[config.mk]
export PLATFORM = asap7
export DESIGN_NAME = mem_stage_sram_ctrl
export DESIGN_NICKNAME = d
export VERILOG_FILES = /design/src/rtl/mem_stage_sram_ctrl.sv
export SDC_FILE = /design/constraint.sdc
export NUM_CORES = 1
export LEC_CHECK = 0
export ABC_AREA = 1
export CAP_MARGIN = 5
export CELL_PAD_IN_SITES_DETAIL_PLACEMENT = 1
export CELL_PAD_IN_SITES_GLOBAL_PLACEMENT = 1
export CORE_ASPECT_RATIO = 0.75
export CORE_MARGIN = 2.5
export CORE_UTILIZATION = 53
export CORNER = TC
export DETAILED_ROUTE_END_ITERATION = 12
export DONT_BUFFER_PORTS = 1
export PLACE_DENSITY_LB_ADDON = 0.1
export REMOVE_ABC_BUFFERS = 1
export SLEW_MARGIN = 40
export SYNTH_ARGS = -nofsm -noshare
export SYNTH_HDL_FRONTEND = slang
export SYNTH_SLANG_ARGS = --single-unit
[constraint.sdc]
# times in ps, capacitances in fF
create_clock -name clk -period 770 [get_ports clk]
set_input_delay 38.5 -clock clk [delete_from_list [all_inputs] [get_ports clk]]
set_output_delay 38.5 -clock clk [all_outputs]
set_load 0.5 [all_outputs]
[src/rtl/mem_stage_sram_ctrl.sv]
// mem_stage_sram_ctrl
// Memory-access stage of the 5-stage pipeline. A 32-bit word load or store is
// carried out on a 16-bit asynchronous SRAM as two half-word phases (low half
// first, then high half). Each phase lasts WAIT_CYCLES clock cycles.
//
// Handshake: ready is a stall signal toward the pipeline. ready=1 means either
// nothing is requested (IDLE) or the access completes this cycle (DONE), so
// the pipeline registers may advance on this edge. ready=0 freezes the pipeline.
// Because the pipeline is frozen, mem_read_en/mem_write_en/alu_result/val_rm
// stay stable for the whole access. The controller reads them every cycle and
// does not hold its own copy of the address or the store data.
//
// Ports:
//   clk, rst          clock, asynchronous active-high reset
//   mem_read_en       load request
//   mem_write_en      store request (takes priority over a load)
//   alu_result        byte address of the access
//   val_rm            store data
//   mem_read_value    data from the last completed load, valid from DONE onward
//   ready             0 = freeze pipeline
//   sram_addr         half-word address (registered)
//   sram_dq_out       write data (registered)
//   sram_dq_in        read data from the SRAM
//   sram_dq_oe        1 = drive sram_dq_out onto the bus
//   sram_we_n         active-low write strobe
//   sram_oe_n         active-low output enable
//   dbg_state         current FSM state (0 IDLE, 1 LOW, 2 HIGH, 3 DONE)
module mem_stage_sram_ctrl #(
  parameter logic [31:0] BASE_ADDR   = 32'd1024,
  parameter int          WAIT_CYCLES = 1,   // legal range 1..15
  parameter int          SRAM_AW     = 18
) (
  input  logic               clk,
  input  logic               rst,
  input  logic               mem_read_en,
  input  logic               mem_write_en,
  input  logic [31:0]        alu_result,
  input  logic [31:0]        val_rm,
  output logic [31:0]        mem_read_value,
  output logic               ready,
  output logic [SRAM_AW-1:0] sram_addr,
  output logic [15:0]        sram_dq_out,
  input  logic [15:0]        sram_dq_in,
  output logic               sram_dq_oe,
  output logic               sram_we_n,
  output logic               sram_oe_n,
  output logic [1:0]         dbg_state
);

  typedef enum logic [1:0] {
    IDLE = 2'd0,
    LOW  = 2'd1,
    HIGH = 2'd2,
    DONE = 2'd3
  } state_t;

  localparam logic [3:0] CNT_RELOAD = 4'(WAIT_CYCLES - 1);

  state_t             state, state_nx;
  logic [3:0]         cnt, cnt_nx;
  logic               is_wr, is_wr_nx;
  logic [SRAM_AW-1:0] addr_q, addr_nx;
  logic [15:0]        dq_q, dq_nx;
  logic [15:0]        low_q, low_nx;
  logic [31:0]        rd_q, rd_nx;

  logic               req;
  logic               active;
  logic [31:0]        offset;
  logic [SRAM_AW-1:0] lo_addr;
  logic [SRAM_AW-1:0] hi_addr;
  logic               unused_addr_bits;

  // The subtraction wraps, so addresses below BASE_ADDR map to the top of
  // the SRAM. Byte-offset bits and word bits above the SRAM size are dropped.
  assign offset  = alu_result - BASE_ADDR;
  assign lo_addr = {offset[SRAM_AW:2], 1'b0};
  assign hi_addr = {offset[SRAM_AW:2], 1'b1};
  assign unused_addr_bits = ^{offset[1:0], offset[31:SRAM_AW+1]};

  assign req = mem_read_en | mem_write_en;

  // State register and the registered SRAM address/data
  always_ff @(posedge clk or posedge rst) begin
    if (rst) begin
      state  <= IDLE;
      cnt    <= 4'd0;
      is_wr  <= 1'b0;
      addr_q <= '0;
      dq_q   <= 16'd0;
      low_q  <= 16'd0;
      rd_q   <= 32'd0;
    end else begin
      state  <= state_nx;
      cnt    <= cnt_nx;
      is_wr  <= is_wr_nx;
      addr_q <= addr_nx;
      dq_q   <= dq_nx;
      low_q  <= low_nx;
      rd_q   <= rd_nx;
    end
  end

  // Next-state logic. The address and data for each phase are loaded on
  // entry to that phase, so the SRAM sees them stable for the whole phase.
  always_comb begin
    state_nx = state;
    cnt_nx   = cnt;
    is_wr_nx = is_wr;
    addr_nx  = addr_q;
    dq_nx    = dq_q;
    low_nx   = low_q;
    rd_nx    = rd_q;
    case (state)
      IDLE: begin
        if (req) begin
          state_nx = LOW;
          cnt_nx   = CNT_RELOAD;
          is_wr_nx = mem_write_en;
          addr_nx  = lo_addr;
          dq_nx    = val_rm[15:0];
        end
      end
      LOW: begin
        if (cnt == 4'd0) begin
          state_nx = HIGH;
          cnt_nx   = CNT_RELOAD;
          addr_nx  = hi_addr;
          dq_nx    = val_rm[31:16];
          if (!is_wr) low_nx = sram_dq_in;
        end else begin
          cnt_nx = cnt - 4'd1;
        end
      end
      HIGH: begin
        if (cnt == 4'd0) begin
          state_nx = DONE;
          if (!is_wr) rd_nx = {sram_dq_in, low_q};
        end else begin
          cnt_nx = cnt - 4'd1;
        end
      end
      DONE: begin
        state_nx = IDLE;
      end
      default: begin
        state_nx = IDLE;
      end
    endcase
  end

  // SRAM strobes depend only on registered state. No input reaches them, so
  // they cannot glitch.
  assign active      = (state == LOW) || (state == HIGH);
  assign sram_we_n   = ~(active & is_wr);
  assign sram_oe_n   = ~(active & ~is_wr);
  assign sram_dq_oe  = active & is_wr;
  assign sram_addr   = addr_q;
  assign sram_dq_out = dq_q;

  assign ready          = ((state == IDLE) && !req) || (state == DONE);
  assign mem_read_value = rd_q;
  assign dbg_state      = state;

endmodule
[asap7_excerpts/config.mk]
# From asap7/config.mk (excerpt)
# The design's config.mk overrides what is set with ?=.
export DONT_USE_CELLS          = *x1p*_ASAP7* *xp*_ASAP7*
export DONT_USE_CELLS          += SDF* ICG*
export PLACE_DENSITY ?= 0.60
export MIN_ROUTING_LAYER       ?= M2
export MIN_CLK_ROUTING_LAYER   ?= M4
export MAX_ROUTING_LAYER       ?= M7
[asap7_excerpts/tech.lef]
# From asap7/lef/asap7_tech_1x_201209.lef (excerpt)
LAYER M2
  TYPE ROUTING ;
  DIRECTION HORIZONTAL ;
  WIDTH 0.018 ;
  PITCH 0.045 0.036 ;
END M2
LAYER M3
  TYPE ROUTING ;
  DIRECTION VERTICAL ;
  PITCH 0.036 ;
  WIDTH 0.018 ;
END M3
LAYER M4
  TYPE ROUTING ;
  DIRECTION HORIZONTAL ;
  PITCH 0.048 ;
  WIDTH 0.024 ;
END M4
LAYER M5
  TYPE ROUTING ;
  DIRECTION VERTICAL ;
  PITCH 0.048 ;
  WIDTH 0.024 ;
END M5
LAYER M6
  TYPE ROUTING ;
  DIRECTION HORIZONTAL ;
  PITCH 0.064 ;
  WIDTH 0.032 ;
END M6
LAYER M7
  TYPE ROUTING ;
  DIRECTION VERTICAL ;
  PITCH 0.064 ;
  WIDTH 0.032 ;
  TYPE ROUTING ;
  DIRECTION VERTICAL ;
END M7
# From asap7/lef/asap7sc7p5t_28_R_1x_220121a.lef (excerpt)
SITE asap7sc7p5t
  CLASS CORE ;
  SIZE 0.054 BY 0.270 ;
END asap7sc7p5t
[asap7_excerpts/setRC.tcl]
# From asap7/setRC.tcl (excerpt)
# Resistance in kohm and capacitance in fF, per um of wire. Final timing uses extracted values instead.
set_layer_rc -layer M2 -resistance 4.62311E-02 -capacitance 1.84542E-01
set_layer_rc -layer M3 -resistance 3.63251E-02 -capacitance 1.53955E-01
set_layer_rc -layer M4 -resistance 2.03083E-02 -capacitance 1.89434E-01
set_layer_rc -layer M5 -resistance 1.93005E-02 -capacitance 1.71593E-01
set_layer_rc -layer M6 -resistance 1.18619E-02 -capacitance 1.76146E-01
set_layer_rc -layer M7 -resistance 1.25311E-02 -capacitance 1.47030E-01
set_wire_rc -signal -resistance 3.23151E-02 -capacitance 1.73323E-01
set_wire_rc -clock -resistance 5.13971E-02 -capacitance 1.44549E-01
[asap7_excerpts/cells.lib]
/* Parts of the Liberty data used for synthesis and timing (excerpt, values as in the source). It
   holds, for a selection of cell families, the type with the most instances after synthesis (run
   1). It also covers part of the worst setup path after synthesis (run 1). Some of that path's arcs
   have their delay table, with only the index points near the path's slews and loads. Units and
   nominal conditions, the same in each file, are given once. Other cells, attributes and tables are
   omitted. */
/* asap7/lib/NLDM/asap7sc7p5t_AO_RVT_TT_nldm_211120.lib.gz */
library (asap7sc7p5t_AO_RVT_TT_nldm_211120) {
  delay_model : table_lookup;
  capacitive_load_unit (1,ff);
  leakage_power_unit : "1pW";
  time_unit : "1ps";
  voltage_unit : "1V";
  nom_temperature : 25;
  nom_voltage : 0.7;
  operating_conditions (PVT_0P7V_25C) {
    process : 1;
    temperature : 25;
    voltage : 0.7;
  }
  lu_table_template (delay_template_7x7_x1) {
    variable_1 : input_net_transition;
    variable_2 : total_output_net_capacitance;
  }
  cell (AOI21x1_ASAP7_75t_R) {
    area : 0.11664;
    pin (Y) {
      direction : output;
      function : "(!A1 * !B) + (!A2 * !B)";
      timing () {
        related_pin : "A2";
        timing_sense : negative_unate;
        timing_type : combinational;
        cell_rise (delay_template_7x7_x1) {
          index_1 ("20, 40");
          index_2 ("0.36, 0.72");
          values ( \
            "12.4691, 14.1163", \
            "15.6743, 17.6764" \
          );
        }
      }
    }
    pin (A1) {
      direction : input;
      capacitance : 1.11252;
    }
    pin (A2) {
      direction : input;
      capacitance : 0.963289;
    }
    pin (B) {
      direction : input;
      capacitance : 1.13437;
    }
  }
}
/* asap7/lib/NLDM/asap7sc7p5t_INVBUF_RVT_TT_nldm_220122.lib.gz */
library (asap7sc7p5t_INVBUF_RVT_TT_nldm_211120) {
  lu_table_template (delay_template_7x7_x1) {
    variable_1 : input_net_transition;
    variable_2 : total_output_net_capacitance;
  }
  cell (INVx1_ASAP7_75t_R) {
    area : 0.04374;
    leakage_power () {
      value : 51.1588;
    }
    pin (Y) {
      direction : output;
      function : "!A";
    }
    pin (A) {
      direction : input;
      capacitance : 0.619928;
    }
  }
  cell (INVx2_ASAP7_75t_R) {
    area : 0.05832;
    pin (Y) {
      direction : output;
      function : "!A";
      timing () {
        related_pin : "A";
        timing_sense : negative_unate;
        timing_type : combinational;
        cell_rise (delay_template_7x7_x1) {
          index_1 ("40, 80");
          index_2 ("1.44, 2.88, 5.76, 11.52");
          values ( \
            "14.8689, 20.0835, 27.8112, 39.6002", \
            "20.0249, 27.2426, 38.1003, 53.869" \
          );
        }
        cell_fall (delay_template_7x7_x1) {
          index_1 ("40, 80");
          index_2 ("1.44, 2.88, 5.76");
          values ( \
            "12.5998, 17.2747, 24.2315", \
            "16.4394, 22.9061, 32.6405" \
          );
        }
      }
    }
    pin (A) {
      direction : input;
      capacitance : 1.19281;
    }
  }
}
/* asap7/lib/NLDM/asap7sc7p5t_OA_RVT_TT_nldm_211120.lib.gz */
library (asap7sc7p5t_OA_RVT_TT_nldm_211120) {
  lu_table_template (delay_template_7x7_x1) {
    variable_1 : input_net_transition;
    variable_2 : total_output_net_capacitance;
  }
  cell (OAI21x1_ASAP7_75t_R) {
    area : 0.11664;
    leakage_power () {
      value : 140.085;
    }
    pin (Y) {
      direction : output;
      function : "(!A1 * !A2) + (!B)";
      timing () {
        related_pin : "A2";
        timing_sense : negative_unate;
        timing_type : combinational;
        cell_rise (delay_template_7x7_x1) {
          index_1 ("10, 20, 40");
          index_2 ("0.72, 1.44, 2.88");
          values ( \
            "11.6909, 14.5349, 20.1832", \
            "14.1583, 17.2087, 22.8561", \
            "17.7709, 21.4119, 27.9083" \
          );
        }
      }
    }
    pin (A1) {
      direction : input;
      capacitance : 1.1124;
    }
    pin (A2) {
      direction : input;
      capacitance : 0.952497;
    }
    pin (B) {
      direction : input;
      capacitance : 1.25069;
    }
  }
}
/* asap7/lib/NLDM/asap7sc7p5t_SEQ_RVT_TT_nldm_220123.lib */
library (asap7sc7p5t_SEQ_RVT_TT_nldm_220123) {
  lu_table_template (delay_template_7x7) {
    variable_1 : input_net_transition;
    variable_2 : total_output_net_capacitance;
  }
  cell (DFFASRHQNx1_ASAP7_75t_R) {
    area : 0.37908;
    leakage_power () {
      value : 288.555;
    }
    pin (QN) {
      direction : output;
      function : "IQN";
      timing () {
        related_pin : "CLK";
        timing_sense : non_unate;
        timing_type : rising_edge;
        cell_fall (delay_template_7x7) {
          index_1 ("5, 10");
          index_2 ("2.88, 5.76");
          values ( \
            "67.2161, 80.6453", \
            "68.9454, 82.3745" \
          );
        }
      }
    }
    pin (CLK) {
      direction : input;
      capacitance : 0.462899;
    }
    pin (D) {
      direction : input;
      capacitance : 0.561679;
    }
    pin (RESETN) {
      direction : input;
      capacitance : 0.73979;
    }
    pin (SETN) {
      direction : input;
      capacitance : 1.07945;
    }
    ff (IQN,IQNN) {
      clear : "!SETN";
      clocked_on : "CLK";
      next_state : "!D";
      preset : "!RESETN";
    }
  }
}
/* asap7/lib/NLDM/asap7sc7p5t_SIMPLE_RVT_TT_nldm_211120.lib.gz */
library (asap7sc7p5t_SIMPLE_RVT_TT_nldm_211120) {
  lu_table_template (delay_template_7x7_x1) {
    variable_1 : input_net_transition;
    variable_2 : total_output_net_capacitance;
  }
  cell (NOR2x1_ASAP7_75t_R) {
    area : 0.08748;
    pin (Y) {
      direction : output;
      function : "(!A * !B)";
      timing () {
        related_pin : "B";
        timing_sense : negative_unate;
        timing_type : combinational;
        cell_rise (delay_template_7x7_x1) {
          index_1 ("10, 20, 40");
          index_2 ("1.44, 2.88, 5.76");
          values ( \
            "12.7294, 18.3724, 29.6078", \
            "15.8252, 21.623, 32.8967", \
            "20.4139, 27.8606, 39.4473" \
          );
        }
        cell_fall (delay_template_7x7_x1) {
          index_1 ("10, 20, 40");
          index_2 ("1.44, 2.88, 5.76, 11.52");
          values ( \
            "11.5417, 16.4448, 25.7787, 44.5342", \
            "14.8341, 19.867, 29.299, 48.0189", \
            "19.5744, 26.2043, 36.3938, 55.0684" \
          );
        }
      }
    }
    pin (A) {
      direction : input;
      capacitance : 1.00136;
    }
    pin (B) {
      direction : input;
      capacitance : 1.01718;
    }
  }
}
; ---- Cells and area after synthesis (run 1), for the excerpt's cell types
[synth_cells_by_type]
columns = cell_type, n, total_area_um2
row1 = INVx1, 112, 4.899
row2 = OAI21x1, 106, 12.364
row3 = DFFASRHQNx1, 89, 33.738
row4 = NOR2x1, 14, 1.225
row5 = AOI21x1, 8, 0.933
row6 = INVx2, 3, 0.175
row7 = other types (21), 147, 14.405
row8 = all cells, 479, 67.739

; ---- Worst setup path after synthesis (run 1), arc by arc
; OpenSTA, ideal clock, no wires.
[synth_launch]
path_type = register to register
launch_clk_at_ps = 0.0
[synth_path_arcs]
columns = cell_type, pins, edges, in_slew_ps, fanout, load_cap_fF, cell_delay_ps
row1 = DFFASRHQNx1, CLK to QN, rise to fall, 0.0, 3, 5.16, 76.1
row2 = INVx2, A to Y, fall to rise, 52.6, 9, 5.68, 30.8
row3 = NOR2x1, B to Y, rise to fall, 36.4, 4, 4.53, 30.8
row4 = NOR2x1, B to Y, fall to rise, 37.4, 5, 4.29, 32.7
row5 = INVx2, A to Y, rise to fall, 45.3, 3, 2.96, 18.2
row6 = OAI21x1, A2 to Y, fall to rise, 20.1, 2, 1.73, 18.4
row7 = INVx1, A to Y, rise to fall, 31.2, 3, 2.89, 21.9
row8 = AOI21x1, A2 to Y, fall to rise, 25.7, 1, 0.56, 14.4
[synth_capture]
arrival_time_ps = 243.3
required_time_ps = 743.6
setup_slack_ps = 500.3

==> out/results.tsv, run 1 <==
metric	value	unit
pin count of the biggest net entering global routing	49	
setup bufs post-CTS	0	
Internal	403	uW
Fillers	965	
total power	707	uW
core area	123	um2
Synth Instances	479	
row count	35	
switching power	304	uW
Reg power frac	0.382	
H-tree depth	3	
clock share of power	0.111	
setup TNS	0	ps
I/O pins	156	
initial core utilization	0.551	
clk_skew	4.27	ps
worst-path fanout max	19	
Sw Ratio	0.430	
gr usage total	0.0771	
sequential fraction of the synthesis area	0.498	
Yosys cell types	27	
HPWL Detailed	1210	um
DRC	0	
M4 Wirelength	232	um
max-slew violations	0	
power density over cell area	8660	nW/um2
fmax	2.44	GHz
arrival time at the worst endpoint	471	ps
critical path capture point type	register	
commonest cells after routing, fill and taps aside	INVx1, OAI21x1, DFFASRHQNx1, TIEHIx1, BUFx2	
Worst IR Drop VDD	2610	uV
final global-route overflow total	0	
logic gate share of total power	0.507	
Clock transition at path regs	27	ps
TritonRoute pass-1 iters	4	
PortBufs	0	
first-pass GRT wire length	2580	um
Tmin final	411	ps
Root Driver	BUFx4	
endpoints failing setup	0	
crit path launch type	register	
RSZ-0062 raised after global routing	false	
Clock Path Buffers	2	
Hold Crit Class	in -> async	
WP data required	831	ps
Async SR Flop Fraction	1.00	
clk sinks	89	
die area	267	um2
share of layout cells above drive strength 1	0.248	
area grow syn2layout	20.5	%
post-CTS sizing	0	
routed wl M3	840	um
M2 Routed Length	543	um
Avg Inst Size Synth	0.141	um2
Final period util	0.533	
Clk Latency, worst-skew pair	66	ps
ANT nets after route	0	
vias in the first global route	4709	
Worst Tran Pin Value	174	ps
Die Span Y	14.8	um
Layout Nets	735	
total routed wirelength	1730	um
final hold vios	0	
Post-Syn Area	67.7	um2
gpl congestion	0.543	
top_reg_cell synth	DFFASRHQNx1	
MaxCap Viol Count	0	
Num CTS Buffers	9	
P_leak	0.0514	uW
CTS tree	built	
Ys Warns	1	
Iter 0 DRT Violations	40	
commonest non-fill, non-tap cell in the layout	INVx1	
routed length per instance	2.38	um
via count	4763	
die width	18.1	um
WS Path Type	reg -> reg	
ANT cells	0	
number of vias per cell	6.56	
Slew HR	0.457	
Seq cells post-synth	89	
status	finished clean	
[what timing repair did]
item	CTS	global route
hold buffers	83	4
hold endpoints to repair	107	6
setup endpoints to repair	0	0
[metal layers]
metal | up-vias | GRT usage | part of all wire
M1 | 1740 | - | -
M2 | 2615 | 0.143 | 0.31
M3 | 322 | 0.156 | 0.49
M4 | 86 | 0.0489 | 0.13
M5 | 0 | 0.0302 | 0.064
M6 | 0 | 0 | 0
M7 | - | 0 | 0
[final cells by class]
| type | count | area [um2] | share of cell area |
|---|---|---|---|
| Tap cell | 70 | 2.04 | 0.0250 |
| Multi-Input combinational cell | 246 | 26.4 | 0.324 |
| Tie cell | 89 | 3.89 | 0.0477 |
| Sequential cell | 89 | 33.7 | 0.413 |
| Inverter | 117 | 5.28 | 0.0647 |
| Clock inverter | 6 | 0.510 | 0.00625 |
| Clock buffer | 10 | 1.09 | 0.0134 |
| Timing Repair Buffer | 99 | 8.62 | 0.106 |
[state kept, by name, summed over array words and instances, names as in the netlist]
signal	flops
sram_addr	18
mem_read_value	32
sram_dq_out	16
low_q	16
cnt	4
is_wr	1
dbg_state	2
[worst paths after layout]
check / from / to / slack (ps) / depth (start not counted)
worst min register to register: low_q[10]$_DFFE_PP0P_ / mem_read_value[10]$_DFFE_PP0P_ / 52 / 1
max in group asynchronous: rst / mem_read_value[19]$_DFFE_PP0P_ / 642 / 4
worst max register to register: dbg_state[1]$_DFFE_PP0P_ / mem_read_value[5]$_DFFE_PP0P_ / 359 / 7
worst max-delay path: dbg_state[1]$_DFFE_PP0P_ / mem_read_value[5]$_DFFE_PP0P_ / 359 / 7
min in group clk: alu_result[16] / sram_addr[15]$_DFFE_PP0P_ / 4 / 4
worst min-delay path: rst / sram_addr[0]$_DFFE_PP0P_ / 3 / 3
[critical path, cell delays in order, from the launching register on]
cell	delay, ps
DFFASRHQNx1	134
NOR2x1	65
NAND2x2	57
INVx2	25
NAND2x2	27
BUFx12	40
BUFx12	32
OAI21x1	12
[Yosys cell counts, types with 2 or more instances]
cell type / instances / area share
BUFx3: 8 / 0.010
AO21x1: 19 / 0.025
XNOR2x2: 4 / 0.0095
INVx2: 3 / 0.0026
AND3x1: 16 / 0.021
NOR2x1: 14 / 0.018
DFFASRHQNx1: 89 / 0.50
BUFx2: 14 / 0.015
BUFx6f: 3 / 0.0065
AOI21x1: 8 / 0.014
NAND2x2: 5 / 0.011
OAI21x1: 106 / 0.18
NAND2x1: 35 / 0.045
XOR2x2: 3 / 0.0071
INVx1: 112 / 0.072
AOI211x1: 2 / 0.0052
OA21x2: 28 / 0.042
[per-stage QoR]
stage	cells	cell area, um2	hold WS, ps	setup WS [ps]	util
6_report	726	81.6	3.19	359	0.664
4_1_cts	720	80.9	0.546	364	0.657
3_5_place_dp	621	73.2	35.8	367	0.595
2_1_floorplan	541	69.3	34.9	269	-
5_1_grt	726	81.6	0.389	346	0.664
3_3_place_gp	614	71.7	35.5	300	0.583
[logic make-up after synthesis]
| logic type | Yosys count | synth area share |
|---|---|---|
| DFF | 89 | 0.498 |
| buffers and inverters | 143 | 0.111 |
| xor gates and xnor gates | 7 | 0.0166 |
| AOI/OAI and AO/OA | 164 | 0.270 |
| and+or+nand+nor | 75 | 0.104 |
| other | 1 | 0.000646 |
[power groups by stage]
stage,Combinational [uW],Clock [uW],Sequential (uW)
2_1_floorplan,284,0,269
3_3_place_gp,316,0,272
3_5_place_dp,340,0,274
4_1_cts,359,79.1,270
5_1_grt,382,83.3,274
6_report,358,78.2,270
Note: power is estimated with default switching activity, not from simulation.
==> run 2: changes to the inputs <==
ABC_AREA = 0   (was 1)
CORE_UTILIZATION = 45   (was 53)
clock period = 342 ps   (was 770 ps; I/O delays follow)
==> out/results.tsv, run 2 <==
metric	value	unit
P_leak	0.0568	uW
HPWL Detailed	1160	um
CTS tree	built	
Reg power frac	0.377	
power density over cell area	19500	nW/um2
Internal	1030	uW
Final period util	0.902	
Layout Nets	759	
Hold Crit Class	in -> reg	
pin count of the biggest net entering global routing	54	
Die Span Y	15.4	um
Sw Ratio	0.357	
Num CTS Buffers	9	
MaxCap Viol Count	0	
endpoints failing setup	0	
most common cell in the netlist	DFFASRHQNx1	
WS Path Type	reg -> reg	
row count	37	
share of the synthesized area in the top cell type	0.521	
clk sinks	89	
H-tree depth	3	
critical path capture point type	register	
number of vias per cell	6.44	
Yosys cell types	32	
gr usage total	0.0671	
Async SR Flop Fraction	1.00	
Cells after DPL	587	
Worst IR Drop VDD	4420	uV
Tmin final	308	ps
crit path launch type	register	
commonest non-fill, non-tap cell in the layout	BUFx2	
final global-route overflow total	0	
top_reg_cell synth	DFFASRHQNx1	
sequential fraction of the synthesis area	0.521	
initial core utilization	0.470	
Clock transition at path regs	27	ps
clk_skew	4.14	ps
setup TNS	0	ps
design area	82.6	um2
TritonRoute pass-1 iters	4	
status	finished clean	
Clock Path Buffers	2	
logic gate share of total power	0.505	
ANT cells	0	
Root Driver	BUFx4	
total routed wirelength	1730	um
Clk Latency, worst-skew pair	65	ps
WP data required	391	ps
Post-synth top cells	DFFASRHQNx1, OA21x2, INVx1	
synth top area cells	DFFASRHQNx1, OA21x2, INVx1, NAND2x1, AOI21x1	
die area	290	um2
Post-Syn Area	64.7	um2
ANT nets after route	0	
total power	1610	uW
Worst Tran Pin Value	171	ps
area grow syn2layout	27.6	%
final hold vios	0	
fin cells	753	
DRC	0	
vias in the first global route	4591	
setup bufs post-CTS	0	
area leader, netlist	DFFASRHQNx1	
fmax	3.24	GHz
Iter 0 DRT Violations	73	
Slew HR	0.466	
Synth Instances	437	
max reg flops	32	
worst-path fanout max	33	
M4 Wirelength	210	um
commonest cells after routing, fill and taps aside	BUFx2, DFFASRHQNx1, TIEHIx1	
Ys Warns	1	
gpl congestion	0.522	
worst hold slack	3.02	ps
I/O pins	156	
M2 Routed Length	578	um
die width	18.8	um
Placed Area	69.8	um2
share of layout cells above drive strength 1	0.448	
Seq cells post-synth	89	
routed length per instance	2.30	um
PortBufs	0	
routed wl M3	788	um
RSZ-0062 raised after global routing	false	
via count	4852	
switching power	575	uW
clock share of power	0.118	
first-pass GRT wire length	2460	um
Avg Inst Size Synth	0.148	um2
arrival time at the worst endpoint	357	ps
max layer used	M5	
max-slew violations	0	
core area	138	um2
## run 2: cell count changes in the layout (fill, tap and decap cells not counted), moves of 9 or more
cell     previous run  this run
AND3x1             16         1
AO21x1             19         5
AOI21x1             8        24
BUFx2              87       151
INVx1             110        72
NOR2x1             14         5
OA21x2             28        85
OAI21x1           106        17
OR2x2               0        18
OR3x1               1        31
## run 2: final timing paths
path / from / end / slack, ps / cells past startpoint
min: val_rm[4] / sram_dq_out[4]$_DFFE_PP0P_ / 3 / 5
max in group asynchronous: rst / sram_dq_out[15]$_DFFE_PP0P_ / 256 / 5
max reg2reg: cnt[0]$_DFFE_PP0P_ / sram_dq_out[6]$_DFFE_PP0P_ / 34 / 6
min in group asynchronous: rst / low_q[10]$_DFFE_PP0P_ / 13 / 5
min reg2reg: cnt[3]$_DFFE_PP0P_ / cnt[3]$_DFFE_PP0P_ / 62 / 1
max: cnt[0]$_DFFE_PP0P_ / sram_dq_out[6]$_DFFE_PP0P_ / 34 / 6
## run 2: stage by stage
| step | setup WS, ps | util |
|---|---|---|
| CTS | 38.3 | 0.584 |
| finish | 33.7 | 0.600 |
| floorplan | -26.9 | - |
| global route | 21.8 | 0.600 |
| detailed placement | 54.5 | 0.507 |
| global placement | 56.3 | 0.507 |
## run 2: timing repair
item / in CTS / in global routing
gates resized for setup: 0 / 0
hold endpoints to repair: 105 / 25
hold buffers: 121 / 30
## run 2: metal layers
layer | vias up | GRT usage
M1 | 1789 | -
M2 | 2664 | 0.129
M3 | 296 | 0.128
M4 | 103 | 0.0398
M5 | 0 | 0.0339
M6 | 0 | 0
M7 | - | 0
## run 2: logic make-up after synthesis
kind of cell | Yosys count | share of synthesized area
AND/OR/NAND/NOR | 106 | 0.153
buffers and inverters | 99 | 0.0849
XOR/XNOR | 7 | 0.0173
other | 1 | 0.000676
AO/OA/AOI/OAI | 135 | 0.223
flip-flops | 89 | 0.521
## run 2: cell type report
| cell class | count | area [um2] |
|---|---|---|
| multi-input combinational | 248 | 25.4 |
| sequential | 89 | 33.7 |
| tap | 74 | 2.16 |
| clock buffer | 12 | 1.50 |
| timing repair buffer | 163 | 12.2 |
| fill | 1036 | 55.0 |
| inverter | 75 | 3.34 |
| clock inverter | 3 | 0.262 |
| tie | 89 | 3.89 |
## run 2: power by group through the flow
stage | logic [uW] | clock network [uW] | registers [uW]
finish | 813 | 191 | 607
global route | 863 | 202 | 615
CTS | 800 | 194 | 607
detailed placement | 665 | 0 | 618
global placement | 658 | 0 | 614
floorplan | 544 | 0 | 619
## run 2: critical path: stages, from the launching register on
cell	delay, ps
DFFASRHQNx1	84
AND4x2	59
NOR2x2	19
BUFx3	45
OA21x2	42
AOI21x1	12
BUFx2	18
==> run 3: changes to the inputs <==
CORE_UTILIZATION = 46   (was 45)
CTS_BUF_LIST = BUFx8_ASAP7_75t_R   (was unset)
CTS_CLUSTER_SIZE = 10   (was unset)
SETUP_SLACK_MARGIN = 40.0   (was unset)
==> out/results.tsv, run 3 (synthesis results as in run 2) <==
metric	value	unit
status	finished clean	
total routed wirelength	1640	um
total power	1600	uW
TritonRoute pass-1 iters	4	
Layout Nets	726	
clock share of power	0.132	
Internal	1030	uW
vias in the first global route	4565	
gpl congestion	0.515	
Iter 0 DRT Violations	58	
clk sinks	89	
max reg flops	32	
P_leak	0.0551	uW
pin count of the biggest net entering global routing	49	
dpl ws	57.9	ps
R2R cell count	6	
MaxCap Viol Count	0	
die width	18.7	um
Num CTS Buffers	9	
Die Span Y	15.3	um
hold path start	sram_dq_in[0]	
commonest cells after routing, fill and taps aside	BUFx2, DFFASRHQNx1, TIEHIx1	
commonest non-fill, non-tap cell in the layout	BUFx2	
PortBufs	0	
number of vias per cell	6.51	
via count	4696	
arrival time at the worst endpoint	328	ps
endpoints failing setup	0	
reg2reg setup slack	51	ps
fmax	3.44	GHz
Worst Slack Setup Final	50.9	ps
worst-path fanout max	25	
Worst IR Drop VDD	4860	uV
switching power	568	uW
hold path endpoint	mem_read_value[16]$_DFFE_PP0P_	
crit path launch type	register	
ANT nets after route	0	
clk_skew	3.35	ps
setup TNS	0	ps
reg-to-reg endpoint	sram_dq_out[5]$_DFFE_PP0P_	
Fillers	1002	
Sw Ratio	0.355	
ANT cells	0	
power density over cell area	19900	nW/um2
core area	136	um2
I/O pins	156	
hold path depth	3	
H-tree depth	3	
Root Driver	BUFx8	
gr usage total	0.0688	
Hold Crit Class	in -> reg	
final global-route overflow total	0	
critical path capture point type	register	
logic gate share of total power	0.488	
HPWL Detailed	1140	um
RSZ-0062 raised after global routing	false	
Final period util	0.851	
area grow syn2layout	24.6	%
max-slew violations	0	
final hold vios	0	
area taken by multi-input logic gates	25.4	um2
register area	33.7	um2
CTS tree	built	
share of layout cells above drive strength 1	0.420	
Tmin final	291	ps
Clk Latency, worst-skew pair	55	ps
Clock Path Buffers	2	
Clock transition at path regs	17	ps
Reg power frac	0.379	
WP data required	379	ps
Worst Tran Pin Value	143	ps
row count	37	
routed length per instance	2.28	um
initial core utilization	0.476	
reg2reg start	cnt[1]$_DFFE_PP0P_	
first-pass GRT wire length	2490	um
WS Path Type	reg -> reg	
Slew HR	0.554	
Util after Layout	0.593	
die area	286	um2
DRC	0	
-- run 3: changes by cell type in the layout (fill, tap and decap cells not counted) --
cell,change
BUFx8,+9
INVx6,-1
BUFx4f,+1
INVx5,+1
BUFx4,-9
INVx3,-1
INVx2,+4
BUFx10,-3
BUFx2,-35
BUFx6f,+2
-- run 3: worst max-delay path, stage by stage (launching register included) --
cell	delay, ps
DFFASRHQNx1	73
AND4x2	56
NOR2x2	32
BUFx4f	40
OA21x2	35
AOI21x1	12
BUFx2	19
-- run 3: what timing repair did --
item / 4_1_cts / 5_1_grt
setup endpoints to repair: 1 / 8
hold buffers: 112 / 5
setup buffers: 1 / 2
gates resized for setup: 0 / 1
hold endpoints to repair: 109 / 5
-- run 3: layout make-up --
| cell class | count | area share |
|---|---|---|
| tie | 89 | 0.0483 |
| sequential | 89 | 0.419 |
| clock buffer | 10 | 0.0217 |
| tap | 74 | 0.0268 |
| inverter | 75 | 0.0416 |
| clock inverter | 6 | 0.00488 |
| multi-input combinational | 248 | 0.316 |
| timing repair buffer | 130 | 0.123 |
-- run 3: power groups by stage --
stage | clock network [uW] | registers [uW] | logic (uW)
3_3_place_gp | 0 | 620 | 647
3_5_place_dp | 0 | 623 | 655
5_1_grt | 223 | 615 | 833
6_report | 212 | 608 | 782
4_1_cts | 215 | 611 | 780
2_1_floorplan | 0 | 619 | 544
-- run 3: layer usage --
metal	vias up	wire length, um	GRT usage
M2	2590	514	0.124
M5	2	138	0.0304
M6	0	3	0
M1	1724	-	-
M3	284	765	0.136
M4	96	219	0.0487
M7	-	0	0
-- run 3: worst max-delay path by stage --
stage / from / to / slack [ps]
2_1_floorplan: dbg_state[0]$_DFFE_PP0P_ / sram_addr[10]$_DFFE_PP0P_ / -27
3_3_place_gp: cnt[1]$_DFFE_PP0P_ / sram_addr[9]$_DFFE_PP0P_ / 62
3_5_place_dp: cnt[1]$_DFFE_PP0P_ / sram_addr[14]$_DFFE_PP0P_ / 58
4_1_cts: dbg_state[0]$_DFFE_PP0P_ / ready / 41
5_1_grt: cnt[1]$_DFFE_PP0P_ / sram_dq_out[10]$_DFFE_PP0P_ / 42
6_report: cnt[1]$_DFFE_PP0P_ / sram_dq_out[5]$_DFFE_PP0P_ / 51
-- run 3: per-stage QoR --
stage | hold slack (ps) | instances | cell area [um2]
after global placement | 14.3 | 585 | 69.6
after CTS | 0.390 | 714 | 80.0
after global routing | 0.178 | 721 | 80.6
after floorplan | 13.3 | 501 | 66.4
after detailed placement | 14.5 | 585 | 69.6
final | 2.02 | 721 | 80.6
